==> src/rtl/dmem_access_pkg.sv <==
// Shared constants for the data-memory access block: word width, RISC-V
// load/store funct3 encodings and the request legality check.
package dmem_access_pkg;

  localparam int WORD_LEN = 32;

  localparam logic [2:0] F3_LB  = 3'b000;
  localparam logic [2:0] F3_LH  = 3'b001;
  localparam logic [2:0] F3_LW  = 3'b010;
  localparam logic [2:0] F3_LBU = 3'b100;
  localparam logic [2:0] F3_LHU = 3'b101;
  localparam logic [2:0] F3_SB  = 3'b000;
  localparam logic [2:0] F3_SH  = 3'b001;
  localparam logic [2:0] F3_SW  = 3'b010;

  // High when the funct3 is undefined for the access type or the address is misaligned.
  function automatic logic req_is_err(input logic       wen,
                                      input logic [2:0] funct3,
                                      input logic [1:0] byte_off);
    logic err;
    err = 1'b0;
    if (wen) begin
      case (funct3)
        F3_SB:   err = 1'b0;
        F3_SH:   err = byte_off[0];
        F3_SW:   err = (byte_off != 2'b00);
        default: err = 1'b1;
      endcase
    end else begin
      case (funct3)
        F3_LB, F3_LBU: err = 1'b0;
        F3_LH, F3_LHU: err = byte_off[0];
        F3_LW:         err = (byte_off != 2'b00);
        default:       err = 1'b1;
      endcase
    end
    return err;
  endfunction

endpackage

==> src/rtl/dmem_access_lane.sv <==
// Combinational lane logic: little-endian lane extract with sign/zero extension
// for loads, and byte/halfword merge into the fetched word for stores.
module dmem_lane
  import dmem_access_pkg::*;
(
  input  logic [2:0]          funct3,
  input  logic [1:0]          byte_off,
  input  logic [WORD_LEN-1:0] rdata,
  input  logic [WORD_LEN-1:0] wdata,
  output logic [WORD_LEN-1:0] load_data,
  output logic [WORD_LEN-1:0] merge_data
);

  logic [7:0]  w_byte;
  logic [15:0] w_half;

  // Select the addressed byte and halfword from the fetched word.
  always_comb begin
    w_byte = 8'h00;
    case (byte_off)
      2'd0:    w_byte = rdata[7:0];
      2'd1:    w_byte = rdata[15:8];
      2'd2:    w_byte = rdata[23:16];
      2'd3:    w_byte = rdata[31:24];
      default: w_byte = 8'h00;
    endcase
    if (byte_off[1]) begin
      w_half = rdata[31:16];
    end else begin
      w_half = rdata[15:0];
    end
  end

  // Extend the selected lane into the load result.
  always_comb begin
    load_data = 32'h0000_0000;
    case (funct3)
      F3_LB:   load_data = {{24{w_byte[7]}}, w_byte};
      F3_LBU:  load_data = {24'h00_0000, w_byte};
      F3_LH:   load_data = {{16{w_half[15]}}, w_half};
      F3_LHU:  load_data = {16'h0000, w_half};
      F3_LW:   load_data = rdata;
      default: load_data = 32'h0000_0000;
    endcase
  end

  // Overlay the store lane onto the fetched word for read-modify-write.
  always_comb begin
    merge_data = rdata;
    case (funct3)
      F3_SB: begin
        case (byte_off)
          2'd0:    merge_data = {rdata[31:8], wdata[7:0]};
          2'd1:    merge_data = {rdata[31:16], wdata[7:0], rdata[7:0]};
          2'd2:    merge_data = {rdata[31:24], wdata[7:0], rdata[15:0]};
          2'd3:    merge_data = {wdata[7:0], rdata[23:0]};
          default: merge_data = rdata;
        endcase
      end
      F3_SH: begin
        if (byte_off[1]) begin
          merge_data = {wdata[15:0], rdata[15:0]};
        end else begin
          merge_data = {rdata[31:16], wdata[15:0]};
        end
      end
      F3_SW:   merge_data = wdata;
      default: merge_data = rdata;
    endcase
  end

endmodule

==> src/rtl/dmem_access.sv <==
// Load/store unit between the CPU and a word-wide memory with one-cycle
// synchronous read; sub-word stores are done as read-modify-write.
module dmem_access
  import dmem_access_pkg::*;
(
  input  logic                clk,
  input  logic                rst_n,
  input  logic                req_valid,
  output logic                req_ready,
  input  logic                req_wen,
  input  logic [2:0]          req_funct3,
  input  logic [WORD_LEN-1:0] req_addr,
  input  logic [WORD_LEN-1:0] req_wdata,
  output logic                resp_valid,
  output logic [WORD_LEN-1:0] resp_rdata,
  output logic                resp_err,
  output logic [WORD_LEN-1:0] mem_addr,
  input  logic [WORD_LEN-1:0] mem_rdata,
  output logic                mem_wen,
  output logic [WORD_LEN-1:0] mem_wdata
);

  typedef enum logic [2:0] {IDLE, ADDR, DATA, WRITE, RESP} state_t;

  state_t              r_state;
  state_t              w_state_nxt;
  logic                r_wen;
  logic [2:0]          r_funct3;
  logic [1:0]          r_byte_off;
  logic [WORD_LEN-1:0] r_wdata;
  logic [WORD_LEN-1:0] r_mem_addr;
  logic [WORD_LEN-1:0] r_mem_wdata;
  logic                r_mem_wen;
  logic                r_resp_valid;
  logic [WORD_LEN-1:0] r_resp_rdata;
  logic                r_resp_err;
  logic                w_accept;
  logic                w_req_err;
  logic [WORD_LEN-1:0] w_load_data;
  logic [WORD_LEN-1:0] w_merge_data;

  assign w_accept  = req_valid && (r_state == IDLE);
  assign w_req_err = req_is_err(req_wen, req_funct3, req_addr[1:0]);

  dmem_lane u_lane (
    .funct3     (r_funct3),
    .byte_off   (r_byte_off),
    .rdata      (mem_rdata),
    .wdata      (r_wdata),
    .load_data  (w_load_data),
    .merge_data (w_merge_data)
  );

  // State register.
  always_ff @(posedge clk or negedge rst_n) begin
    if (!rst_n) begin
      r_state <= IDLE;
    end else begin
      r_state <= w_state_nxt;
    end
  end

  // Next-state: SW skips the read, sub-word stores read then write.
  always_comb begin
    w_state_nxt = r_state;
    case (r_state)
      IDLE: begin
        if (!w_accept) begin
          w_state_nxt = IDLE;
        end else if (w_req_err) begin
          w_state_nxt = RESP;
        end else if (req_wen && (req_funct3 == F3_SW)) begin
          w_state_nxt = WRITE;
        end else begin
          w_state_nxt = ADDR;
        end
      end
      ADDR:    w_state_nxt = DATA;
      DATA: begin
        if (r_wen) begin
          w_state_nxt = WRITE;
        end else begin
          w_state_nxt = RESP;
        end
      end
      WRITE:   w_state_nxt = RESP;
      RESP:    w_state_nxt = IDLE;
      default: w_state_nxt = IDLE;
    endcase
  end

  // Request capture, memory-port and response registers.
  always_ff @(posedge clk or negedge rst_n) begin
    if (!rst_n) begin
      r_wen        <= 1'b0;
      r_funct3     <= 3'b000;
      r_byte_off   <= 2'b00;
      r_wdata      <= 32'h0000_0000;
      r_mem_addr   <= 32'h0000_0000;
      r_mem_wdata  <= 32'h0000_0000;
      r_mem_wen    <= 1'b0;
      r_resp_valid <= 1'b0;
      r_resp_rdata <= 32'h0000_0000;
      r_resp_err   <= 1'b0;
    end else begin
      r_mem_wen    <= (w_state_nxt == WRITE);
      r_resp_valid <= (w_state_nxt == RESP);
      case (r_state)
        IDLE: begin
          if (w_accept) begin
            r_wen      <= req_wen;
            r_funct3   <= req_funct3;
            r_byte_off <= req_addr[1:0];
            r_wdata    <= req_wdata;
            r_mem_addr <= {req_addr[WORD_LEN-1:2], 2'b00};
            if (w_state_nxt == WRITE) begin
              r_mem_wdata <= req_wdata;
            end
            if (w_state_nxt == RESP) begin
              r_resp_rdata <= 32'h0000_0000;
              r_resp_err   <= 1'b1;
            end
          end
        end
        DATA: begin
          // mem_rdata here is the word addressed since acceptance.
          if (r_wen) begin
            r_mem_wdata <= w_merge_data;
          end else begin
            r_resp_rdata <= w_load_data;
            r_resp_err   <= 1'b0;
          end
        end
        WRITE: begin
          r_resp_rdata <= 32'h0000_0000;
          r_resp_err   <= 1'b0;
        end
        default: begin
        end
      endcase
    end
  end

  assign req_ready  = (r_state == IDLE);
  assign resp_valid = r_resp_valid;
  assign resp_rdata = r_resp_rdata;
  assign resp_err   = r_resp_err;
  assign mem_addr   = r_mem_addr;
  assign mem_wen    = r_mem_wen;
  assign mem_wdata  = r_mem_wdata;

endmodule

==> config.mk <==
export PLATFORM = ihp-sg13g2
export DESIGN_NAME = dmem_access
export DESIGN_NICKNAME = d
export VERILOG_FILES = /design/src/rtl/dmem_access_pkg.sv /design/src/rtl/dmem_access_lane.sv /design/src/rtl/dmem_access.sv
export SDC_FILE = /design/constraint.sdc
export NUM_CORES = 1
export LEC_CHECK = 0
export ABC_CLOCK_PERIOD_IN_PS = 1200
export BUFFER_PORTS_ARGS = -buffer_cell sg13g2_buf_2
export CAP_MARGIN = 10
export CORE_ASPECT_RATIO = 0.9
export CORE_UTILIZATION = 40
export DETAILED_ROUTE_END_ITERATION = 8
export PLACE_DENSITY = 0.75
export SYNTH_ARGS = -nofsm -noshare
export SYNTH_HDL_FRONTEND = slang
export SYNTH_SLANG_ARGS = --single-unit
==> constraint.sdc <==
create_clock -name clk -period 1.2 [get_ports clk]
set_input_delay 0.24 -clock clk [delete_from_list [all_inputs] [get_ports clk]]
set_output_delay 0.24 -clock clk [all_outputs]
set_load 0.02 [all_outputs]
==> flow_summary.json, run 1 <==
{
  "power.share.combinational": 0.345,
  "min_to": "r_wdata[12]",
  "regToRegSetupSlack_ns": 0.01,
  "antenna_found_initial": 0,
  "fin_crit_sh": 0.988,
  "power.switching_uw": 6950,
  "synthTopCellsByArea": "dfrbpq_1 (53%), mux2_1 (9.0%), o21ai_1 (8.4%), nand2_1 (4.3%), a22oi_1 (3.6%)",
  "areaGrowthSynthToFinish_pct": 36.1,
  "crit_path_cell_trace": "buf_2 -> a21o_1 -> buf_8 -> buf_8 -> o21ai_1 -> a22oi_1 -> mux2_1",
  "synthTopCellsByCount": "dfrbpq_1 (137), o21ai_1 (116), nand2_1 (75)",
  "core_region_area_um2": 31000,
  "place.gp.congestion": 0.500,
  "syn_area_um2": 12600,
  "grt_use_total": 0.0977,
  "ant_nets": 0,
  "worstPathArrival_ns": 1.43,
  "num_rows": 44,
  "cap_viol_max_count": 0,
  "slew_violations": 0,
  "p_leak_uw": 1.01,
  "setup-violations-final": 0,
  "tightest_slew_ns": 0.209,
  "htree_levels": 5,
  "synth_ff_type": "dfrbpq_1",
  "critPathTopFamily": "compound AO/OA/AOI/OAI gates",
  "power_density_nw_per_um2": 1390,
  "finalHoldViolCount": 0,
  "end_kind": "flop",
  "drt-total-wl_mm": 34.1,
  "stdcell_count": 1025,
  "wl_per_cell_um": 33.3,
  "syn_avg_cell_area_um2": 18.4,
  "yosys_register_bits": 137,
  "hp-class": "input pin to flop",
  "die_area_um2": 45000,
  "first_iter_violations": 473,
  "cp_slowest_stage_delay_ns": 0.22,
  "skew_ns": 0.0130,
  "place_hpwl_mm": 26.9,
  "insertion_delay_ns": 0.37,
  "crit_path_frequent_cell": "buf_8",
  "r2r-start": "r_funct3[0]",
  "grt_pass1_wl_mm": 49.5,
  "power_uw": 23700,
  "synth.top_cell.area_share": 0.534,
  "vdd_drop_max_uv": 18100,
  "period_needed_ns": 1.19,
  "layout.nets": 1121,
  "clock.fmax_ghz": 0.843,
  "swShare": 0.293,
  "clockBufferDepth": 3,
  "path_buf_inv": 3,
  "rsz0062_at_grt": "yes",
  "synthCells": 682,
  "overflow": 0,
  "grt_max_degree": 17,
  "yosys_warnings": 1,
  "violations": "fanout limit",
  "cts_tree": "done",
  "cts-root-buf": "buf_8",
  "ff2ff_path_depth": 7,
  "worst-path-max-fanout": 8,
  "dieWidth_um": 222,
  "die_y_um": 203,
  "drv_fanout": 1,
  "drive_gt1_frac": 0.357,
  "crit_type": "flop to flop",
  "post-synth-top-count-cell": "dfrbpq_1",
  "viasPerCell": 6.40,
  "p_int_uw": 16800,
  "nWellTaps": 0,
  "p_clk_frac": 0.239,
  "grt_pass1_vias": 6576,
  "cts.sinks": 137,
  "ys_types": 29,
  "vias": 6559,
  "min_path_cells": 3,
  "cts_made_buffers": 49,
  "place_inst": 957,
  "ys_seq_area_frac": 0.534,
  "hold_start": "req_wdata[12]",
  "first_pass_iters": 5,
  "initial_core_util": 0.406,
  "start_kind": "flop",
  "slew_headroom": 0.917,
  "antenna_cells": 0,
  "portBuffers": 200,
  "drcViolationCount": 0,
  "slowest_stage": "dfrbpq_2",
  "synth_largest_area_cell": "dfrbpq_1",
  "r2r-end": "mem_wdata[3]",
  "status": "finished, violations left",
  "path_clk_slew_ns": 0.03,
  "crit_required_ns": 1.45,
  "p_seq_frac": 0.415,
  "ios": 203
}
stage by stage:
stage / instance area [µm²] / utilization / hold slack [ns] / worst slack [ns] / setup TNS (ns)
2_1_floorplan: 12600 / - / 0.263 / -0.117 / -3.15
4_1_cts: 16800 / 0.541 / 0.0188 / -0.000349 / -0.000349
3_3_place_gp: 15100 / 0.489 / 0.273 / -0.119 / -2.85
5_1_grt: 17100 / 0.552 / 0.00272 / -0.0487 / -0.956
3_5_place_dp: 15100 / 0.489 / 0.276 / -0.168 / -4.40
6_report: 17100 / 0.552 / 0.0367 / 0.0139 / 0
cell families after synthesis:
kind of cell           share of synthesized area
muxes                                      0.114
DFF                                        0.534
buffers and inverters                     0.0714
AOI/OAI and AO/OA                          0.181
and+or+nand+nor                           0.0990
other                                   0.000578
what timing repair did:
| action | in CTS | in global routing |
|---|---|---|
| hold buffers | 0 | 1 |
| resized for setup | 14 | 51 |
| pin swaps | 4 | 29 |
| setup buffers | 2 | 8 |
| setup endpoints to repair | 36 | 76 |
| endpoints found under the hold margin | 0 | 1 |
metal layers:
| metal | global-route usage | wire length [µm] | share of wire |
|---|---|---|---|
| Metal5 | 0 | 37 | 0.0011 |
| Metal4 | 0.00173 | 1530 | 0.045 |
| Metal3 | 0.162 | 15700 | 0.46 |
| Metal2 | 0.233 | 16900 | 0.49 |
sequential cells by signal, indices dropped and copies added, names as in the netlist:
register	flops
mem_addr	30
mem_wdata	32
mem_wen	1
r_byte_off	2
r_funct3	3
r_state	2
r_wdata	32
r_wen	1
resp_err	1
resp_rdata	32
resp_valid	1
cell usage in the layout (no fill, tap or decap), types with 2 or more instances in the layout:
cell and count:
a21o_1 2, a21o_2 2, a21oi_1 25, a21oi_2 13, a221oi_1 25, a22oi_1 42, and2_1 27, and2_2 2
buf_1 63, buf_16 17, buf_2 243, buf_4 15, buf_8 58, dfrbpq_1 132, dfrbpq_2 5, inv_1 49
inv_2 2, mux2_1 62, mux4_1 8, nand2_1 75, nand2b_1 4, nand3b_1 9, nand4_1 8, nor2_1 2
nor2b_1 2, nor2b_2 2, nor3_1 2, nor3_2 2, nor4_2 2, o21ai_1 116, or2_1 2, tielo 2
power by group through the flow:
stage | combinational, µW | sequential (µW) | clock (µW)
after floorplan | 4000 | 10300 | 0
after global placement | 7520 | 9800 | 0
after detailed placement | 7650 | 9840 | 0
after CTS | 7820 | 9830 | 5680
after global routing | 8790 | 10000 | 5920
final | 8190 | 9850 | 5670
layout make-up:
cell class              instances  area, µm²
flip-flops and latches        137       6720
clock inverters                 9       49.0
clock buffers                  49       1500
repair buffers                348       3530
multi-input cells             438       5040
tie cells                       2       14.5
fillers                      1666      13900
inverters                      42        232
worst reg2reg max path: stages, from the launching register on:
cell	delay, ns
dfrbpq_2	0.22
buf_2	0.10
a21o_1	0.15
buf_8	0.10
buf_8	0.08
o21ai_1	0.16
a22oi_1	0.11
mux2_1	0.13
worst max-delay path by stage:
stage	endpoint	cells past startpoint	from	slack, ns
after floorplan	mem_wdata[0]	9	resp_valid	-0.12
after global placement	mem_wdata[16]	8	req_funct3[2]	-0.12
after detailed placement	mem_wdata[20]	8	req_funct3[2]	-0.17
after CTS	mem_wdata[2]	8	r_funct3[0]	-0.0003
after global routing	mem_wdata[17]	8	resp_valid	-0.05
final	mem_wdata[3]	7	r_funct3[0]	0.01
Power figures use the tool's default switching activity.
==> run 2: changes to the inputs <==
--- a/config.mk
+++ b/config.mk
@@ -9,9 +9,10 @@
 export BUFFER_PORTS_ARGS = -buffer_cell sg13g2_buf_2
 export CAP_MARGIN = 10
 export CORE_ASPECT_RATIO = 0.9
-export CORE_UTILIZATION = 40
+export CORE_UTILIZATION = 48
+export CTS_BUF_LIST = sg13g2_buf_4 sg13g2_buf_8 sg13g2_buf_16
 export DETAILED_ROUTE_END_ITERATION = 8
-export PLACE_DENSITY = 0.75
+export PLACE_DENSITY = 0.87
 export SYNTH_ARGS = -nofsm -noshare
 export SYNTH_HDL_FRONTEND = slang
 export SYNTH_SLANG_ARGS = --single-unit
==> run 2 against run 1 <==
Net effect:
- the run ends with fanout limit, setup timing unresolved
- non-clock buffer count up 5
- clock skew down 0.0035 ns
- largest power group unchanged
- largest cell class unchanged
- maximum frequency down 4.4%
- hold slack better by 0.0064 ns
==> flow_summary.json, run 2 (synthesis gave the netlist of run 1 again) <==
{
  "status": "finished, violations left",
  "violations": "fanout limit, setup timing",
  "nWellTaps": 0,
  "cts_made_buffers": 49,
  "clockBufferDepth": 3,
  "use_metal3": 0.184,
  "drive_gt1_frac": 0.343,
  "core_region_area_um2": 25700,
  "hp-class": "input pin to flop",
  "nFillCells": 1147,
  "final_cell_mix": "buf_2 (243), dfrbpq_1 (129), o21ai_1 (116)",
  "portBuffers": 200,
  "place_hpwl_mm": 25.7,
  "cts-root-buf": "buf_8",
  "p_leak_uw": 0.703,
  "drcViolationCount": 0,
  "ant_nets": 0,
  "drv_fanout": 1,
  "route.metal3.wl_mm": 15.3,
  "path_clk_slew_ns": 0.03,
  "num_rows": 40,
  "initial_core_util": 0.489,
  "fin_crit_sh": 1.03,
  "finalHoldViolCount": 0,
  "dpl_cell_area_um2": 15000,
  "antenna_found_initial": 0,
  "final_area_um2": 17000,
  "crit_type": "flop to flop",
  "crit_required_ns": 1.44,
  "r2r-start": "r_funct3[0]",
  "grt_max_degree": 17,
  "die_area_um2": 38700,
  "overflow": 0,
  "clock.fmax_ghz": 0.806,
  "worst-path-max-fanout": 8,
  "antenna_cells": 0,
  "areaGrowthSynthToFinish_pct": 35.4,
  "grt_pass1_wl_mm": 48.6,
  "die_y_um": 188,
  "layout.nets": 1126,
  "vdd_drop_max_uv": 21000,
  "wl_metal4_mm": 2.20,
  "hold_start": "req_wdata[9]",
  "drt-total-wl_mm": 34.3,
  "place.gp.congestion": 0.509,
  "htree_levels": 5,
  "setup-violations-final": 2,
  "tightest_slew_ns": 0.224,
  "power_density_nw_per_um2": 1390,
  "vias": 6685,
  "grt_busiest_layer": "Metal2",
  "cap_viol_max_count": 0,
  "ios": 203,
  "rsz0062_at_grt": "yes",
  "worstPathArrival_ns": 1.48,
  "cts_tree": "done",
  "slew_headroom": 0.911,
  "first_iter_violations": 641,
  "insertion_delay_ns": 0.37,
  "grt.metal4_usage": 0.00943,
  "period_needed_ns": 1.24,
  "cts.sinks": 137,
  "skew_ns": 0.00951,
  "final_common_cell": "buf_2",
  "gr-usage-metal2": 0.262,
  "grt_use_total": 0.112,
  "fin_ws_ns": -0.0404,
  "viasPerCell": 6.48,
  "fin_util": 0.662,
  "start_kind": "flop",
  "worstSetupStartpoint": "r_funct3[0]",
  "first_pass_iters": 5,
  "hold_buffers": 0,
  "grt_pass1_vias": 6729,
  "dieWidth_um": 206,
  "end_kind": "flop",
  "wl_metal2_mm": 16.7,
  "slew_violations": 0,
  "wl_per_cell_um": 33.2
}
-- run 2: where the power goes --
part	internal, µW	switching [µW]	total [µW]
clock	3970	1680	5650
combinational	3750	4410	8150
sequential	8990	910	9900
-- run 2: critical path, stage by stage, from the launching register on --
cell      delay [ns]
dfrbpq_2        0.21
buf_8           0.09
a21o_1          0.16
buf_8           0.11
buf_16          0.08
buf_1           0.08
o21ai_1         0.12
a22oi_1         0.11
mux2_1          0.15
-- run 2: through the flow --
stage               total power (µW)  hold slack, ns  setup TNS [ns]  std cells  setup slack (ns)
global route                   24700        0.000518          -0.801       1031           -0.0807
global placement               17100           0.272           -3.42        959            -0.156
floorplan                      14300           0.263           -3.15        683            -0.117
detailed placement             17400           0.275           -5.14        959            -0.182
finish                         23700          0.0432         -0.0423       1031           -0.0404
CTS                            23200          0.0307               0       1020           0.00476
-- run 2: routing by layer --
layer / part of all wire / vias to the layer above
Metal1: - / 3246
Metal2: 0.49 / 3075
Metal3: 0.45 / 343
Metal4: 0.064 / 21
Metal5: 0.0037 / -
-- run 2: layout make-up --
class | instances | area [µm²] | area share
timing repair buffer | 353 | 3480 | 0.205
sequential | 137 | 6730 | 0.395
clock buffer | 49 | 1500 | 0.0884
inverter | 42 | 232 | 0.0137
tie | 2 | 14.5 | 0.000853
clock inverter | 10 | 54.4 | 0.00320
multi-input combinational | 438 | 5000 | 0.294
-- run 2: final timing paths --
check	end	slack [ns]	depth (start not counted)
max in group asynchronous	mem_wdata[28]	0.60	3
min reg2reg	resp_rdata[15]	0.28	2
min	r_wdata[9]	0.04	3
min in group asynchronous	mem_addr[29]	0.27	2
max reg2reg	mem_wdata[20]	-0.04	8
max	mem_wdata[20]	-0.04	8
-- run 2: repair_timing --
item | in CTS | in global routing
endpoints found under the setup margin | 19 | 83
pin swaps | 1 | 23
resized for setup | 8 | 56
setup buffers | 2 | 11
==> run 3: changes to the inputs <==
--- a/config.mk
+++ b/config.mk
@@ -12,6 +12,7 @@
 export CORE_UTILIZATION = 48
 export CTS_BUF_LIST = sg13g2_buf_4 sg13g2_buf_8 sg13g2_buf_16
 export DETAILED_ROUTE_END_ITERATION = 8
+export GPL_TIMING_DRIVEN = 0
 export PLACE_DENSITY = 0.87
 export SYNTH_ARGS = -nofsm -noshare
 export SYNTH_HDL_FRONTEND = slang
==> run 3 against run 2 <==
Net effect:
- the flow still finishes with violations (fanout limit, setup timing)
- clock skew grew 0.0098 ns
- clock-buffer cell count is the same
- hold slack gained 0.0015 ns
- maximum frequency shrank 15%
- final cell count grew 1.9%
- first-iteration DRC count grew 11%
- die area is the same
- critical path type unchanged
- critical endpoint is now mem_wdata[4]
==> flow_summary.json, run 3 (synthesis gave the netlist of run 1 again) <==
{
  "insertion_delay_ns": 0.38,
  "nWellTaps": 0,
  "grt_pass1_wl_mm": 52.7,
  "final_common_cell": "buf_2",
  "crit_required_ns": 1.47,
  "worst-path-max-fanout": 8,
  "ios": 203,
  "dieWidth_um": 206,
  "viasPerCell": 6.75,
  "ant_nets": 0,
  "core_region_area_um2": 25700,
  "setup-violations-final": 61,
  "num_rows": 40,
  "route.metal3.wl_mm": 16.5,
  "power_uw": 24800,
  "end_kind": "flop",
  "wl_metal4_mm": 3.87,
  "initial_core_util": 0.489,
  "place_hpwl_mm": 26.8,
  "regArea_um2": 6730,
  "vdd_drop_max_uv": 32800,
  "drive_gt1_frac": 0.347,
  "path_clk_slew_ns": 0.03,
  "die_area_um2": 38700,
  "drv_fanout": 1,
  "crit_path_cell_trace": "nor2_2 -> and2_2 -> buf_8 -> a22oi_1 -> buf_4 -> buf_8 -> or2_1 -> buf_8 -> buf_16 -> buf_1 -> buf_8 -> mux2_1",
  "cap_viol_max_count": 0,
  "multi_input_area_um2": 5020,
  "crit_path_frequent_cell": "buf_8",
  "regToRegSetupSlack_ns": -0.26,
  "fin_crit_sh": 1.21,
  "first_iter_violations": 712,
  "worstPathArrival_ns": 1.72,
  "fin_ws_ns": -0.257,
  "setup-tns-final_ns": -6.87,
  "final_cell_mix": "buf_2 (228), dfrbpq_1 (129), o21ai_1 (116)",
  "layout.nets": 1147,
  "antenna_cells": 0,
  "slew_violations": 0,
  "period_needed_ns": 1.46,
  "vias": 7092,
  "start_kind": "flop",
  "grt_use_total": 0.122,
  "cts_tree": "done",
  "critPathTopFamily": "buffers and inverters",
  "clockBufferDepth": 3,
  "slew_headroom": 0.895,
  "htree_levels": 5,
  "crit_type": "flop to flop",
  "cts-root-buf": "buf_8",
  "drt-total-wl_mm": 37.6,
  "antenna_found_initial": 0,
  "drcViolationCount": 0,
  "slowest_stage": "dfrbpq_2",
  "skew_ns": 0.0193,
  "hold_start": "req_wdata[9]",
  "power_density_nw_per_um2": 1400,
  "p_leak_uw": 0.684,
  "place.gp.congestion": 0.503,
  "nFillCells": 1086,
  "cp.depth": 12,
  "cp_slowest_stage_delay_ns": 0.20,
  "wl_metal2_mm": 17.1,
  "min_to": "r_wdata[9]",
  "clock.fmax_ghz": 0.686,
  "violations": "fanout limit, setup timing",
  "areaGrowthSynthToFinish_pct": 40.6,
  "tightest_slew_ns": 0.264,
  "r2r-start": "resp_valid",
  "status": "finished, violations left",
  "ff2ff_path_depth": 12,
  "finalHoldViolCount": 0,
  "cts.sinks": 137,
  "cts_made_buffers": 49,
  "r2r-end": "mem_wdata[4]",
  "grt_max_degree": 17,
  "grt_pass1_vias": 6942,
  "rsz0062_at_grt": "yes",
  "overflow": 0,
  "portBuffers": 200,
  "die_y_um": 188,
  "path_buf_inv": 7,
  "min_path_cells": 3,
  "first_pass_iters": 5,
  "hp-class": "input pin to flop",
  "wl_per_cell_um": 35.8
}
==> run 3: changes by cell type in the layout (fill, tap and decap cells not counted), sizes merged <==
| cell | before | now |
|---|---|---|
| buf | 402 | 421 |
| dlygate4sd3 | 0 | 2 |
| inv | 52 | 51 |
==> run 3: layer usage <==
layer	track usage	vias up	share of wire
Metal1	-	3294	-
Metal2	0.293	3288	0.45
Metal3	0.193	487	0.44
Metal4	0.0150	23	0.10
Metal5	0	-	0.0038
==> run 3: how the worst max path moves through the flow <==
stage | slack, ns | start | end
5_1_grt | -0.33 | resp_valid | mem_wdata[4]
2_1_floorplan | -0.12 | resp_valid | mem_wdata[0]
6_report | -0.26 | resp_valid | mem_wdata[4]
4_1_cts | -0.17 | r_state[0] | mem_wdata[29]
3_5_place_dp | -0.74 | resp_valid | mem_wdata[20]
3_3_place_gp | -0.96 | rst_n | mem_addr[19]
==> run 3: worst register-to-register path: stages, from the launching register on <==
cell	delay (ns)
dfrbpq_2	0.20
nor2_2	0.08
and2_2	0.14
buf_8	0.09
a22oi_1	0.07
buf_4	0.09
buf_8	0.08
or2_1	0.12
buf_8	0.10
buf_16	0.08
buf_1	0.08
buf_8	0.08
mux2_1	0.13
==> run 3: timing repair <==
item	4_1_cts	5_1_grt
hold buffers	0	2
resized for setup	99	67
pin swaps	28	22
hold endpoints to repair	0	2
setup endpoints to repair	103	121
setup buffers	29	19
==> run 3: final cells by class <==
class / count / share of cell area
Buffer: 56 / 0.0399
Clock buffer: 49 / 0.0852
Clock inverter: 9 / 0.00277
Inverter: 42 / 0.0130
Multi-Input combinational cell: 438 / 0.284
Sequential cell: 137 / 0.381
Tie cell: 2 / 0.000822
Timing Repair Buffer: 318 / 0.193
==> run 3: power by group <==
group	internal (µW)	total (µW)	switching [µW]
Combinational	4350	9290	4940
Sequential	8990	9810	826
Clock	3970	5690	1720
Total	17300	24800	7490
==> run 3: through the flow <==
stage | instances | hold slack [ns] | setup slack [ns] | instance area [µm²] | utilization
floorplan | 683 | 0.263 | -0.117 | 12600 | -
global placement | 883 | 0.272 | -0.960 | 14400 | 0.560
detailed placement | 953 | 0.277 | -0.740 | 14900 | 0.580
CTS | 1034 | 0.0252 | -0.171 | 17200 | 0.668
global route | 1051 | 0.0189 | -0.330 | 17700 | 0.687
finish | 1051 | 0.0447 | -0.257 | 17700 | 0.687
